**config.mk**
```make
export PLATFORM = asap7
export DESIGN_NAME = ca_generation_controller
export DESIGN_NICKNAME = d
export VERILOG_FILES = /design/src/rtl/ca_generation_controller.sv
export SDC_FILE = /design/constraint.sdc
export NUM_CORES = 1
export LEC_CHECK = 0
export BUFFER_PORTS_ARGS = -buffer_cell BUFx2_ASAP7_75t_R
export CAP_MARGIN = 20
export CORE_MARGIN = 1
export CORE_UTILIZATION = 50
export CORNER = BC
export CTS_CLUSTER_SIZE = 40
export DETAILED_ROUTE_END_ITERATION = 7
export PLACE_DENSITY = 0.73
export SLEW_MARGIN = 10
export SYNTH_ARGS = -nofsm -noshare
export SYNTH_HDL_FRONTEND = slang
export SYNTH_SLANG_ARGS = --single-unit
```
**constraint.sdc**
```tcl
# times in ps, capacitances in fF
create_clock -name clk -period 330 [get_ports clk]
set_clock_uncertainty 15 [all_clocks]
set_input_delay 16.5 -clock clk [delete_from_list [all_inputs] [get_ports clk]]
set_output_delay 16.5 -clock clk [all_outputs]
set_load 2 [all_outputs]
```
**src/rtl/ca_generation_controller.sv**
```systemverilog
// ca_generation_controller: load/step/free-run sequencer for the cellular automaton array
module ca_generation_controller #(
  parameter int N         = 16,
  parameter int GEN_WIDTH = 16,
  parameter int DIV_WIDTH = 24,
  parameter int DIV_COUNT = 12000000
) (
  input  logic                 clk,
  input  logic                 reset,
  input  logic                 load_btn,
  input  logic                 step_btn,
  input  logic                 run_btn,
  input  logic [GEN_WIDTH-1:0] max_gens,
  input  logic [N-1:0]         ca_state,
  output logic                 ca_load,
  output logic                 ca_advance,
  output logic [GEN_WIDTH-1:0] gen_count,
  output logic [1:0]           ctrl_state,
  output logic                 stable
);
  typedef enum logic [1:0] {IDLE = 2'b00, LOAD = 2'b01, RUN = 2'b10, HALT = 2'b11} state_t;
  state_t               state;
  logic                 load_q, run_q, step_q, check_pending;
  logic [N-1:0]         snapshot;
  logic [DIV_WIDTH-1:0] div;
  logic                 load_e, run_e, step_e, div_tc, now_stable, hit_limit, halt_now, gen_adv;
  logic [GEN_WIDTH-1:0] gen_inc;

  assign load_e     = load_btn & ~load_q;
  assign run_e      = run_btn & ~run_q;
  assign step_e     = step_btn & ~step_q;
  assign gen_adv    = ca_advance & ~ca_load;
  assign gen_inc    = &gen_count ? gen_count : gen_count + 1'b1;
  assign div_tc     = div == DIV_WIDTH'(DIV_COUNT - 1);
  assign now_stable = check_pending && ca_state == snapshot;
  assign hit_limit  = gen_adv && max_gens != '0 && gen_inc == max_gens;
  assign halt_now   = now_stable | hit_limit;
  assign ctrl_state = state;

  // Sequencer: button edges, generation bookkeeping, fixed-point check and run-rate divider
  always_ff @(posedge clk or posedge reset) begin
    if (reset) begin
      state         <= IDLE;
      load_q        <= 1'b0;
      run_q         <= 1'b0;
      step_q        <= 1'b0;
      check_pending <= 1'b0;
      snapshot      <= '0;
      div           <= '0;
      ca_load       <= 1'b0;
      ca_advance    <= 1'b0;
      gen_count     <= '0;
      stable        <= 1'b0;
    end else begin
      load_q     <= load_btn;
      run_q      <= run_btn;
      step_q     <= step_btn;
      ca_load    <= 1'b0;
      ca_advance <= 1'b0;
      if (gen_adv) begin
        gen_count     <= gen_inc;
        snapshot      <= ca_state;
        check_pending <= 1'b1;
      end else if (check_pending) begin
        stable        <= now_stable;
        check_pending <= 1'b0;
      end
      case (state)
        LOAD: begin
          state         <= IDLE;
          gen_count     <= '0;
          stable        <= 1'b0;
          check_pending <= 1'b0;
        end
        IDLE: begin
          if (load_e) begin
            state      <= LOAD;
            ca_load    <= 1'b1;
            ca_advance <= 1'b1;
          end else if (halt_now) state <= HALT;
          else if (run_e) begin
            state <= RUN;
            div   <= '0;
          end else if (step_e) ca_advance <= 1'b1;
        end
        RUN: begin
          if (load_e) begin
            state      <= LOAD;
            ca_load    <= 1'b1;
            ca_advance <= 1'b1;
          end else if (halt_now) state <= HALT;
          else if (run_e) state <= IDLE;
          else begin
            div        <= div_tc ? '0 : div + 1'b1;
            ca_advance <= div_tc;
          end
        end
        HALT: begin
          if (load_e) begin
            state      <= LOAD;
            ca_load    <= 1'b1;
            ca_advance <= 1'b1;
          end
        end
      endcase
    end
  end
endmodule

```
==> results of run 1 <==
## logic make-up (layout without fill, tap and decap cells)
group | after synthesis | after routing | share of synthesized area
xor gates and xnor gates | 17 | 17 | 0.0417
AOI/OAI and AO/OA | 137 | 137 | 0.240
DFF | 65 | 65 | 0.377
other | 1 | 65 | 0.000669
and+or+nand+nor | 193 | 193 | 0.275
buffers and inverters | 84 | 245 | 0.0662
## sequential cells by signal, indices dropped and copies added (netlist names)
signal / flops
div: 24
step_q: 1
stable: 1
gen_count: 16
ctrl_state: 2
load_q: 1
check_pending: 1
ca_load: 1
snapshot: 16
run_q: 1
ca_advance: 1
## worst max-delay path by stage
stage	start	end
after global placement	gen_count[4]$_DFFE_PP0P_	div[16]$_DFFE_PP0P_
after global routing	gen_count[3]$_DFFE_PP0P_	div[2]$_DFFE_PP0P_
after floorplan	gen_count[2]$_DFFE_PP0P_	div[8]$_DFFE_PP0P_
after CTS	gen_count[4]$_DFFE_PP0P_	div[2]$_DFFE_PP0P_
after detailed placement	gen_count[0]$_DFFE_PP0P_	div[16]$_DFFE_PP0P_
final	gen_count[4]$_DFFE_PP0P_	div[22]$_DFFE_PP0P_
## cell usage in the layout (no fill, tap or decap), types with 7 or more instances in the layout
cell type / n
AND2x2: 11
AND3x1: 15
AND4x1: 7
AO21x1: 39
AO22x1: 13
AO32x1: 17
AOI21x1: 7
BUFx2: 120
BUFx3: 43
BUFx4: 9
DFFASRHQNx1: 65
INVx1: 62
NAND2x1: 34
NOR2x1: 26
OA21x2: 25
OAI21x1: 12
OR2x2: 16
OR3x1: 41
OR4x1: 19
OR5x1: 12
TIEHIx1: 65
XNOR2x2: 8
XOR2x2: 9
## power groups by stage
stage / clock network (mW) / logic [mW] / registers (mW)
after CTS: 0.215 / 0.571 / 0.350
after global routing: 0.224 / 0.606 / 0.354
after detailed placement: 0 / 0.515 / 0.357
after global placement: 0 / 0.510 / 0.355
after floorplan: 0 / 0.441 / 0.351
final: 0.212 / 0.583 / 0.350
## synth_stat cells, drive strengths merged (5+ instances only)
cell type and instances:
XNOR2 8, AND5 5, AND4 7, INV 63
AND2 11, OR5 12, OA211 6, AOI22 5
OR3 42, OR2 16, OA21 25, BUF 21
XOR2 9, AO32 17, OAI21 12, NOR2 27
NAND2 34, OR4 20, AO22 13, AOI21 7
DFFASRHQN 65, AO21 39, AND3 16
## timing repair
item / CTS / global route
setup endpoints to repair: 0 / 24
endpoints found under the hold margin: 22 / 10
hold buffers: 60 / 2
resized for setup: 0 / 9
setup buffers: 0 / 9
## routing by layer
metal  vias up  routed length, um  GRT usage  part of all wire
M1        2168                  -          -                 -
M6           0                  0          0                 0
M5           0                 50     0.0297             0.032
M2        3142                568      0.252              0.36
M4          60                188     0.0339              0.12
M3         457                768      0.209              0.49
M7           -                  0          0                 0
## layout make-up
type / count / share of cell area
Timing Repair Buffer: 168 / 0.158
Clock inverter: 2 / 0.00191
Sequential cell: 65 / 0.293
Clock buffer: 12 / 0.0166
Multi-Input combinational cell: 347 / 0.434
Tie cell: 65 / 0.0338
Tap cell: 84 / 0.0291
Inverter: 63 / 0.0329
## stage by stage
step           hold slack (ps)   util  power [mW]  instance area [sq um]  setup WS, ps
2_1_floorplan            -8.47      -       0.792                   68.3         -8.87
3_3_place_gp              3.43  0.595       0.865                   76.9          6.78
3_5_place_dp              3.63  0.595       0.871                   76.9          4.28
4_1_cts                  0.204  0.641        1.14                   82.8          1.14
5_1_grt                   1.03  0.651        1.18                   84.1         -5.56
6_report                  2.35  0.651        1.15                   84.1         0.979
## worst max-delay path, stage by stage (launching register included)
cell and delay (ps):
DFFASRHQNx1 46, OR5x1 45, OR4x1 34, OA21x2 22, XOR2x2 27, AND3x1 18
AND5x1 28, AO31x2 24, NOR3x1 15, BUFx6f 22, AO32x1 24
==> metrics.txt, run 1 <==
outcome complete, no violations; Fmax achieved 3040 MHz; internal cell power 0.696 mW; all-layer global routing usage 0.107; power per cell area 13600 nW/um^2; Die H 13.4 um; Overflow after GRT 0; clock buffer count from CTS 9; sequential power share 0.306; top post-synthesis cells by area DFFASRHQNx1 (38%), OR3x1 (5.6%), AO21x1 (5.2%); first-pass GRT wire length 2.49 mm; fin. max-slew vios 0; htree depth 3; sequential share of the synthesized area 0.377; total routed wirelength 1.58 mm; final hold vios 0; reg-to-reg endpoint div[22]$_DFFE_PP0P_; RSZ-0062 raised after global routing yes; antenna fix cells 0; largest net degree at the start of global routing 66; Seq. cell area 24.6 sq um; DIE WIDTH 13.4 um; DRC viols 0; DRT iter0 DRCs 196; DR vias/cell 7.23; RR Startpoint gen_count[4]$_DFFE_PP0P_; Final HPWL DP 1.12 mm; final setup violation count 0; Min-Delay Startpoint load_btn; part of the cycle the worst path needs 0.997; CTS root buffer BUFx4; Final Non-Filler Cells 806; hold-critical path depth 5; Fillers 648; I/O Buffers 57; Synth Instances 497; worst path arrival time 357 ps; average cell area after synthesis 0.132 sq um; Synth Register Bits 65; core area 129 sq um; Post-Syn Area 65.4 sq um; Hold WC Path Type in -> reg; Starting Density 0.506; area leader, netlist DFFASRHQNx1; drt wl/cell 1.95 um; Worst Path Class, Setup reg -> reg; Req. time, crit path 358 ps; Hold Path Sink load_q$_DFF_PP0_; Final #Nets 756; I/O pin count 58; CTS tree built; R2R Setup Slk 1 ps; Synth async-reset ratio 1.00; critical path endpoint category flip-flop; Initial DRT Pass Iterations 4; Die ar. 181 sq um; final setup TNS 0 ps; R2R depth 10; worst-path fanout max 15; Comb pwr share 0.509; Clock power frac 0.185; Synth Flop Type DFFASRHQNx1; actual slew at the worst max-slew pin 227 ps; fin crit period 329 ps; Sink Count 65; routability cong. 0.605; worst-skew pair later-pin latency 47 ps; Slew headroom 0.289; share of cells above drive strength 1 0.370; critical path launch point type flip-flop; Net Sw Frac 0.392; vias in the first global route 5259; clock transition at the registers of the reported paths 16 ps; maxcap violations 0; Yosys Warn Count 1; Routed Antenna Nets 0; maximum clock insertion buffer count 2; Peak VDD IR 3730 uV; post-synthesis to final-layout area growth 28.5%; Via Count 5827; Leakage Power 47.5 nW; FP Rows 42; placed insts 720; switching pwr 0.449 mW; area share of the largest cell type after synthesis 0.377; post-synthesis cell type count 34; Multi-input gate area 36.5 sq um
Note: power is estimated with default switching activity, not from simulation.
==> inputs of run 2 (changes only) <==
--- a/config.mk
+++ b/config.mk
@@ -8,11 +8,11 @@
 export BUFFER_PORTS_ARGS = -buffer_cell BUFx2_ASAP7_75t_R
 export CAP_MARGIN = 20
 export CORE_MARGIN = 1
-export CORE_UTILIZATION = 50
+export CORE_UTILIZATION = 54
 export CORNER = BC
 export CTS_CLUSTER_SIZE = 40
 export DETAILED_ROUTE_END_ITERATION = 7
-export PLACE_DENSITY = 0.73
+export PLACE_DENSITY = 0.78
 export SLEW_MARGIN = 10
 export SYNTH_ARGS = -nofsm -noshare
 export SYNTH_HDL_FRONTEND = slang
==> run 2 against run 1 <==
Against the previous run: the run now ends with negative setup slack unresolved; sequential share of layout area is essentially flat; non-clock buffer count fell by 3; largest power group unchanged; total power grew 2.8%; clock-buffer cell count down 1; largest cell class unchanged; routed wire length shrank 0.76%.
==> metrics.txt, run 2 (synthesized netlist as in run 1, its figures left out) <==
outcome complete, but fails checks; failing checks negative setup slack; clock buffer count from CTS 9 (unchanged); part of the cycle the worst path needs 1.01 (+0.0179); final hold vios 0 (unchanged); clock transition at the registers of the reported paths 19 ps (+3 ps); Top Registers div: 24 flops, gen_count: 16 flops, snapshot: 16 flops; first-pass GRT wire length 2.51 mm (+0.64%); Die H 13.0 um (-3.2%); Post-Place Setup Slack -4.19 ps (-8.47 ps); Die ar. 169 sq um (-6.3%); largest net degree at the start of global routing 66 (unchanged); power per cell area 14000 nW/um^2 (+3.0%); Final Non-Filler Cells 801 (-0.62%); Leakage Power 46.9 nW (-1.2%); commonest non-fill, non-tap cell in the layout BUFx2; htree depth 3 (unchanged); critical path launch point type flip-flop; CTS tree built; placed insts 718 (-0.28%); Starting Density 0.553 (+0.0463); worst-skew pair later-pin latency 48 ps (about the same); Worst Path Class, Setup reg -> reg; critical path's largest stage delay 49 ps (+3 ps); Power Total 1.18 mW (+2.8%); maxcap violations 0 (unchanged); final setup margin -4.93 ps (-5.91 ps); cells along the critical path OR5x1 > OR4x1 > OR2x2 > XNOR2x2 > OA21x2 > AND5x1 > AO31x2 > BUFx3 > OR3x1 > AND4x1; I/O pin count 58 (unchanged); Final #Nets 753 (-0.40%); worst-path fanout max 7 (-8); FP Rows 40 (-4.8%); flip-flop count of the largest register after layout 24 (unchanged); actual slew at the worst max-slew pin 218 ps (-8.97 ps); most frequent cells in the layout BUFx2 (118), DFFASRHQNx1 (65), TIEHIx1 (65); critical path's slowest cell DFFASRHQNx1; core area 118 sq um (-8.4%); routability cong. 0.576 (-4.8%); Hold WC Path Type in -> reg; final setup violation count 17 (+17); post-synthesis to final-layout area growth 28.3%; total routed wirelength 1.56 mm (-0.76%); worst path arrival time 354 ps (-2 ps); CTS root buffer BUFx4; I/O Buffers 57 (unchanged); Biggest register div; critical path endpoint category flip-flop; antenna fix cells 0 (unchanged); drt wl/cell 1.95 um (-0.14%); DR vias/cell 7.19 (-0.58%); Final HPWL DP 1.11 mm (-1.6%); Req. time, crit path 350 ps (-8 ps); Fillers 627 (-3.2%); Initial DRT Pass Iterations 3 (-1); share of cells above drive strength 1 0.368 (-0.00226); Sink Count 65 (unchanged); DRC viols 0 (unchanged); Via Count 5757 (-1.2%); all-layer global routing usage 0.114 (+0.00751); Overflow after GRT 0 (unchanged); RSZ-0062 raised after global routing yes; Peak VDD IR 10200 uV (+170%); DRT iter0 DRCs 131 (-33%); fin crit period 335 ps (+5.91 ps); fin. max-slew vios 0 (unchanged); vias in the first global route 5389 (+2.5%); Slew headroom 0.318 (+0.0280); Fmax achieved 2990 MHz (-1.8%); DIE WIDTH 13.0 um (-3.2%); Routed Antenna Nets 0 (unchanged); maximum clock insertion buffer count 2 (unchanged)
run 2: cell types whose count changed in the layout (fill, tap and decap cells not counted):
| cell | previous run | this run |
|---|---|---|
| AND3x2 | 1 | 0 |
| AND3x4 | 0 | 1 |
| BUFx12 | 1 | 2 |
| BUFx2 | 120 | 118 |
| BUFx6f | 6 | 4 |
| BUFx8 | 1 | 0 |
| INVx4 | 1 | 3 |
| INVx5 | 0 | 1 |
| OR4x1 | 19 | 20 |
| OR4x2 | 1 | 0 |
run 2: where the power goes:
group | leakage (nW) | internal (mW) | switching, mW
Clock | 1.47 | 0.115 | 0.124
Sequential | 6.98 | 0.296 | 0.0565
Combinational | 38.4 | 0.297 | 0.288
Total | 46.9 | 0.709 | 0.469
run 2: layout make-up:
cell class,instances,area [sq um],area share
clock inverters,5,0.437,0.00521
tie cells,65,2.84,0.0339
flip-flops and latches,65,24.6,0.294
repair buffers,165,12.9,0.154
well taps,80,2.33,0.0278
clock buffers,11,1.39,0.0165
inverters,63,2.77,0.0330
multi-input cells,347,36.6,0.436
run 2: layer usage:
layer | track usage | wire (um)
M5 | 0.0356 | 45
M7 | 0 | 0
M4 | 0.0270 | 169
M2 | 0.255 | 537
M3 | 0.241 | 811
M6 | 0 | 0
run 2: repair_timing:
action | in CTS | in global routing
hold endpoints to repair | 22 | 0
resized for setup | 2 | 5
setup buffers | 3 | 2
endpoints found under the setup margin | 19 | 23
gates cloned | 0 | 1
pin swaps | 4 | 13
hold buffers | 61 | 0
run 2: worst paths after layout:
kind | from | endpoint | slack, ps | cells after the start
max | gen_count[3]$_DFFE_PP0P_ | ctrl_state[1]$_DFFE_PP0P_ | -5 | 10
max in group asynchronous | reset | gen_count[0]$_DFFE_PP0P_ | 258 | 2
min | load_btn | load_q$_DFF_PP0_ | 2 | 5
max reg2reg | gen_count[3]$_DFFE_PP0P_ | ctrl_state[1]$_DFFE_PP0P_ | -5 | 10
min in group asynchronous | reset | div[10]$_DFFE_PP0P_ | 2 | 2
min reg2reg | div[13]$_DFFE_PP0P_ | div[13]$_DFFE_PP0P_ | 31 | 1
run 2: metrics by stage:
stage               setup TNS (ps)   util  cell area, sq um  hold slack, ps
floorplan                     -114      -              68.3           -8.47
global placement                 0  0.650              76.9            3.53
detailed placement           -15.1  0.650              76.9            3.58
CTS                              0  0.705              83.5           0.764
global route                  -130  0.709              84.0           0.127
finish                       -47.9  0.709              84.0            1.57
run 2: worst max-delay path, delay by kind of cell (launching register included):
| family | cells | cell delay [ps] |
|---|---|---|
| flops | 1 | 49 |
| compound gates | 2 | 41 |
| simple gates | 6 | 168 |
| buf+inv | 1 | 21 |
| xor+xnor | 1 | 24 |
==> inputs of run 3 (changes only) <==
--- a/config.mk
+++ b/config.mk
@@ -7,12 +7,13 @@
 export LEC_CHECK = 0
 export BUFFER_PORTS_ARGS = -buffer_cell BUFx2_ASAP7_75t_R
 export CAP_MARGIN = 20
-export CORE_MARGIN = 1
+export CORE_MARGIN = 3
 export CORE_UTILIZATION = 54
 export CORNER = BC
 export CTS_CLUSTER_SIZE = 40
 export DETAILED_ROUTE_END_ITERATION = 7
 export PLACE_DENSITY = 0.78
+export REMOVE_ABC_BUFFERS = 1
 export SLEW_MARGIN = 10
 export SYNTH_ARGS = -nofsm -noshare
 export SYNTH_HDL_FRONTEND = slang
==> run 3 against run 2 <==
Against the previous run: the run still ends with negative setup slack unresolved; sequential power is essentially flat; combinational power increased by 2%; hold slack gained 1.1 ps; worst setup slack better by 2.0 ps; routed wire length rose by 8.0%; maximum frequency up 0.59%; final cell count increased by 0.12%; critical path type unchanged; critical endpoint is now div[16]$_DFFE_PP0P_.
==> metrics.txt, run 3 (synthesized netlist as in run 1, its figures left out) <==
outcome complete, but fails checks; failing checks negative setup slack; first-pass GRT wire length 2.62 mm (+4.6%); post-layout util 0.732 (+0.0226); actual slew at the worst max-slew pin 214 ps (-3.97 ps); Routed Antenna Nets 0 (unchanged); most frequent cells in the layout BUFx2 (117), DFFASRHQNx1 (65), TIEHIx1 (65); placed insts 719 (+0.14%); Post-Place Setup Slack -1.34 ps (+2.85 ps); FP Rows 39 (-2.5%); Die ar. 289 sq um (+71%); RSZ-0062 raised after global routing yes; Sink Count 65 (unchanged); Via Count 5805 (+0.83%); Initial DRT Pass Iterations 3 (unchanged); CTS tree built; Final HPWL DP 1.21 mm (+9.8%); routing usage on M2 0.156 (-0.0992); worst path arrival time 351 ps (-3 ps); Worst Path Class, Setup reg -> reg; commonest non-fill, non-tap cell in the layout BUFx2; DRT M2 WL 593 um (+10%); Final Non-Filler Cells 802 (+0.12%); Overflow after GRT 0 (unchanged); core area 115 sq um (-2.5%); WL M3 806 um (-0.62%); Slew headroom 0.330 (+0.0124); fin. max-slew vios 0 (unchanged); M4 Track Usage GR 0.0250 (-0.00207); clock buffer count from CTS 9 (unchanged); maximum clock insertion buffer count 2 (unchanged); switching pwr 0.460 mW (-1.8%); DR vias/cell 7.24 (+0.71%); fin crit period 333 ps (-1.96 ps); antenna fix cells 0 (unchanged); Net Sw Frac 0.380 (-0.0183); I/O pin count 58 (unchanged); drt wl/cell 2.10 um (+7.9%); Leakage Power 48.1 nW (+2.7%); Req. time, crit path 348 ps (about the same); Fmax achieved 3000 MHz (+0.59%); layer with the highest usage M2; hold_ws 2.72 ps (+1.15 ps); Fillers 590 (-5.9%); internal cell power 0.752 mW (+6.1%); I/O Buffers 57 (unchanged); all-layer global routing usage 0.0692 (-0.0452); routability cong. 0.594 (+3.1%); final hold vios 0 (unchanged); Peak VDD IR 10500 uV (+3.5%); Die H 17.0 um (+31%); final setup margin -2.97 ps (+1.96 ps); Top Registers div: 24 flops, gen_count: 16 flops, snapshot: 16 flops; M3 Track Usage GR 0.131 (-0.109); post-synthesis to final-layout area growth 29.1%; total routed wirelength 1.69 mm (+8.0%); Clock power frac 0.219 (+0.016); maxcap violations 0 (unchanged); worst-path fanout max 16 (+9); Hold WC Path Type in -> async; M4 wire len 216 um (+28%); Final #Nets 756 (+0.40%); Comb pwr share 0.491 (-0.006); CTS root buffer BUFx4; part of the cycle the worst path needs 1.01 (-0.00595); Starting Density 0.567 (+0.0142); Biggest register div; vias in the first global route 5287 (-1.9%); DIE WIDTH 17.0 um (+31%); flip-flop count of the largest register after layout 24 (unchanged); critical path endpoint category flip-flop; share of cells above drive strength 1 0.370 (+0.00262); DRT iter0 DRCs 149 (+14%); power per cell area 14300 nW/um^2 (+2.3%); sequential power share 0.290 (-0.010); critical path launch point type flip-flop; DRC viols 0 (unchanged); htree depth 3 (unchanged); largest net degree at the start of global routing 66 (unchanged); worst-skew pair later-pin latency 47 ps (about the same); clock transition at the registers of the reported paths 17 ps (-2 ps); final setup violation count 12 (-5)
==> run 3: cell count changes in the layout (fill, tap and decap cells not counted), sizes merged <==
cell	delta
BUF	+6
INV	-3
==> run 3: layer usage <==
layer	part of all wire	vias to the layer above
M1	-	2170
M6	0	0
M4	0.13	47
M2	0.35	3153
M7	0	-
M5	0.043	0
M3	0.48	435
==> run 3: worst paths after layout <==
check	from	end	slack, ps	cells after the start
worst max-delay path	gen_count[0]$_DFFE_PP0P_	div[16]$_DFFE_PP0P_	-3	11
worst min-delay path	reset	div[0]$_DFFE_PP0P_	3	2
worst max register to register	gen_count[0]$_DFFE_PP0P_	div[16]$_DFFE_PP0P_	-3	11
worst min register to register	div[13]$_DFFE_PP0P_	div[13]$_DFFE_PP0P_	31	1
max in group asynchronous	reset	gen_count[3]$_DFFE_PP0P_	253	2
min in group clk	load_btn	load_q$_DFF_PP0_	4	5
==> run 3: power groups by stage <==
stage          combinational [mW]  clock (mW)  sequential, mW
6_report                    0.595       0.266           0.351
5_1_grt                     0.617       0.279           0.355
4_1_cts                     0.582       0.269           0.350
3_5_place_dp                0.520           0           0.357
3_3_place_gp                0.515           0           0.355
2_1_floorplan               0.410           0           0.359
==> run 3: timing repair <==
item                                   CTS  global route
endpoints found under the hold margin   22             0
cloned                                   0             1
hold buffers                            59             0
setup endpoints to repair               13            24
setup buffers                            3             4
pin swaps                                3             0
gates resized for setup                  2             4
==> run 3: metrics by stage <==
step                      cell area (sq um)  power [mW]  TNS (ps)
after CTS                              83.9        1.20    -0.496
final                                  84.5        1.21     -15.0
after floorplan                        66.6       0.768      -700
after global placement                 77.2       0.869         0
after detailed placement               77.2       0.877     -3.86
after global routing                   84.5        1.25      -103
==> run 3: cell type report <==
| type | instances | area [sq um] | area share |
|---|---|---|---|
| Clock buffer | 14 | 1.92 | 0.0228 |
| Clock inverter | 2 | 0.175 | 0.00207 |
| Timing Repair Buffer | 168 | 13.4 | 0.158 |
| Tap cell | 78 | 2.27 | 0.0269 |
| Multi-Input combinational cell | 347 | 36.5 | 0.432 |
| Tie cell | 65 | 2.84 | 0.0337 |
| Sequential cell | 65 | 24.6 | 0.292 |
| Inverter | 63 | 2.77 | 0.0328 |
==> run 3: worst max-delay path: stages, from the launching register on <==
cell         delay, ps
DFFASRHQNx1         48
OR5x1               45
BUFx3               19
OR3x2               30
OA21x2              22
OA222x2             25
AND3x1              14
AND5x1              17
AO31x2              20
BUFx6f              18
OR4x1               30
AOI22x1             12
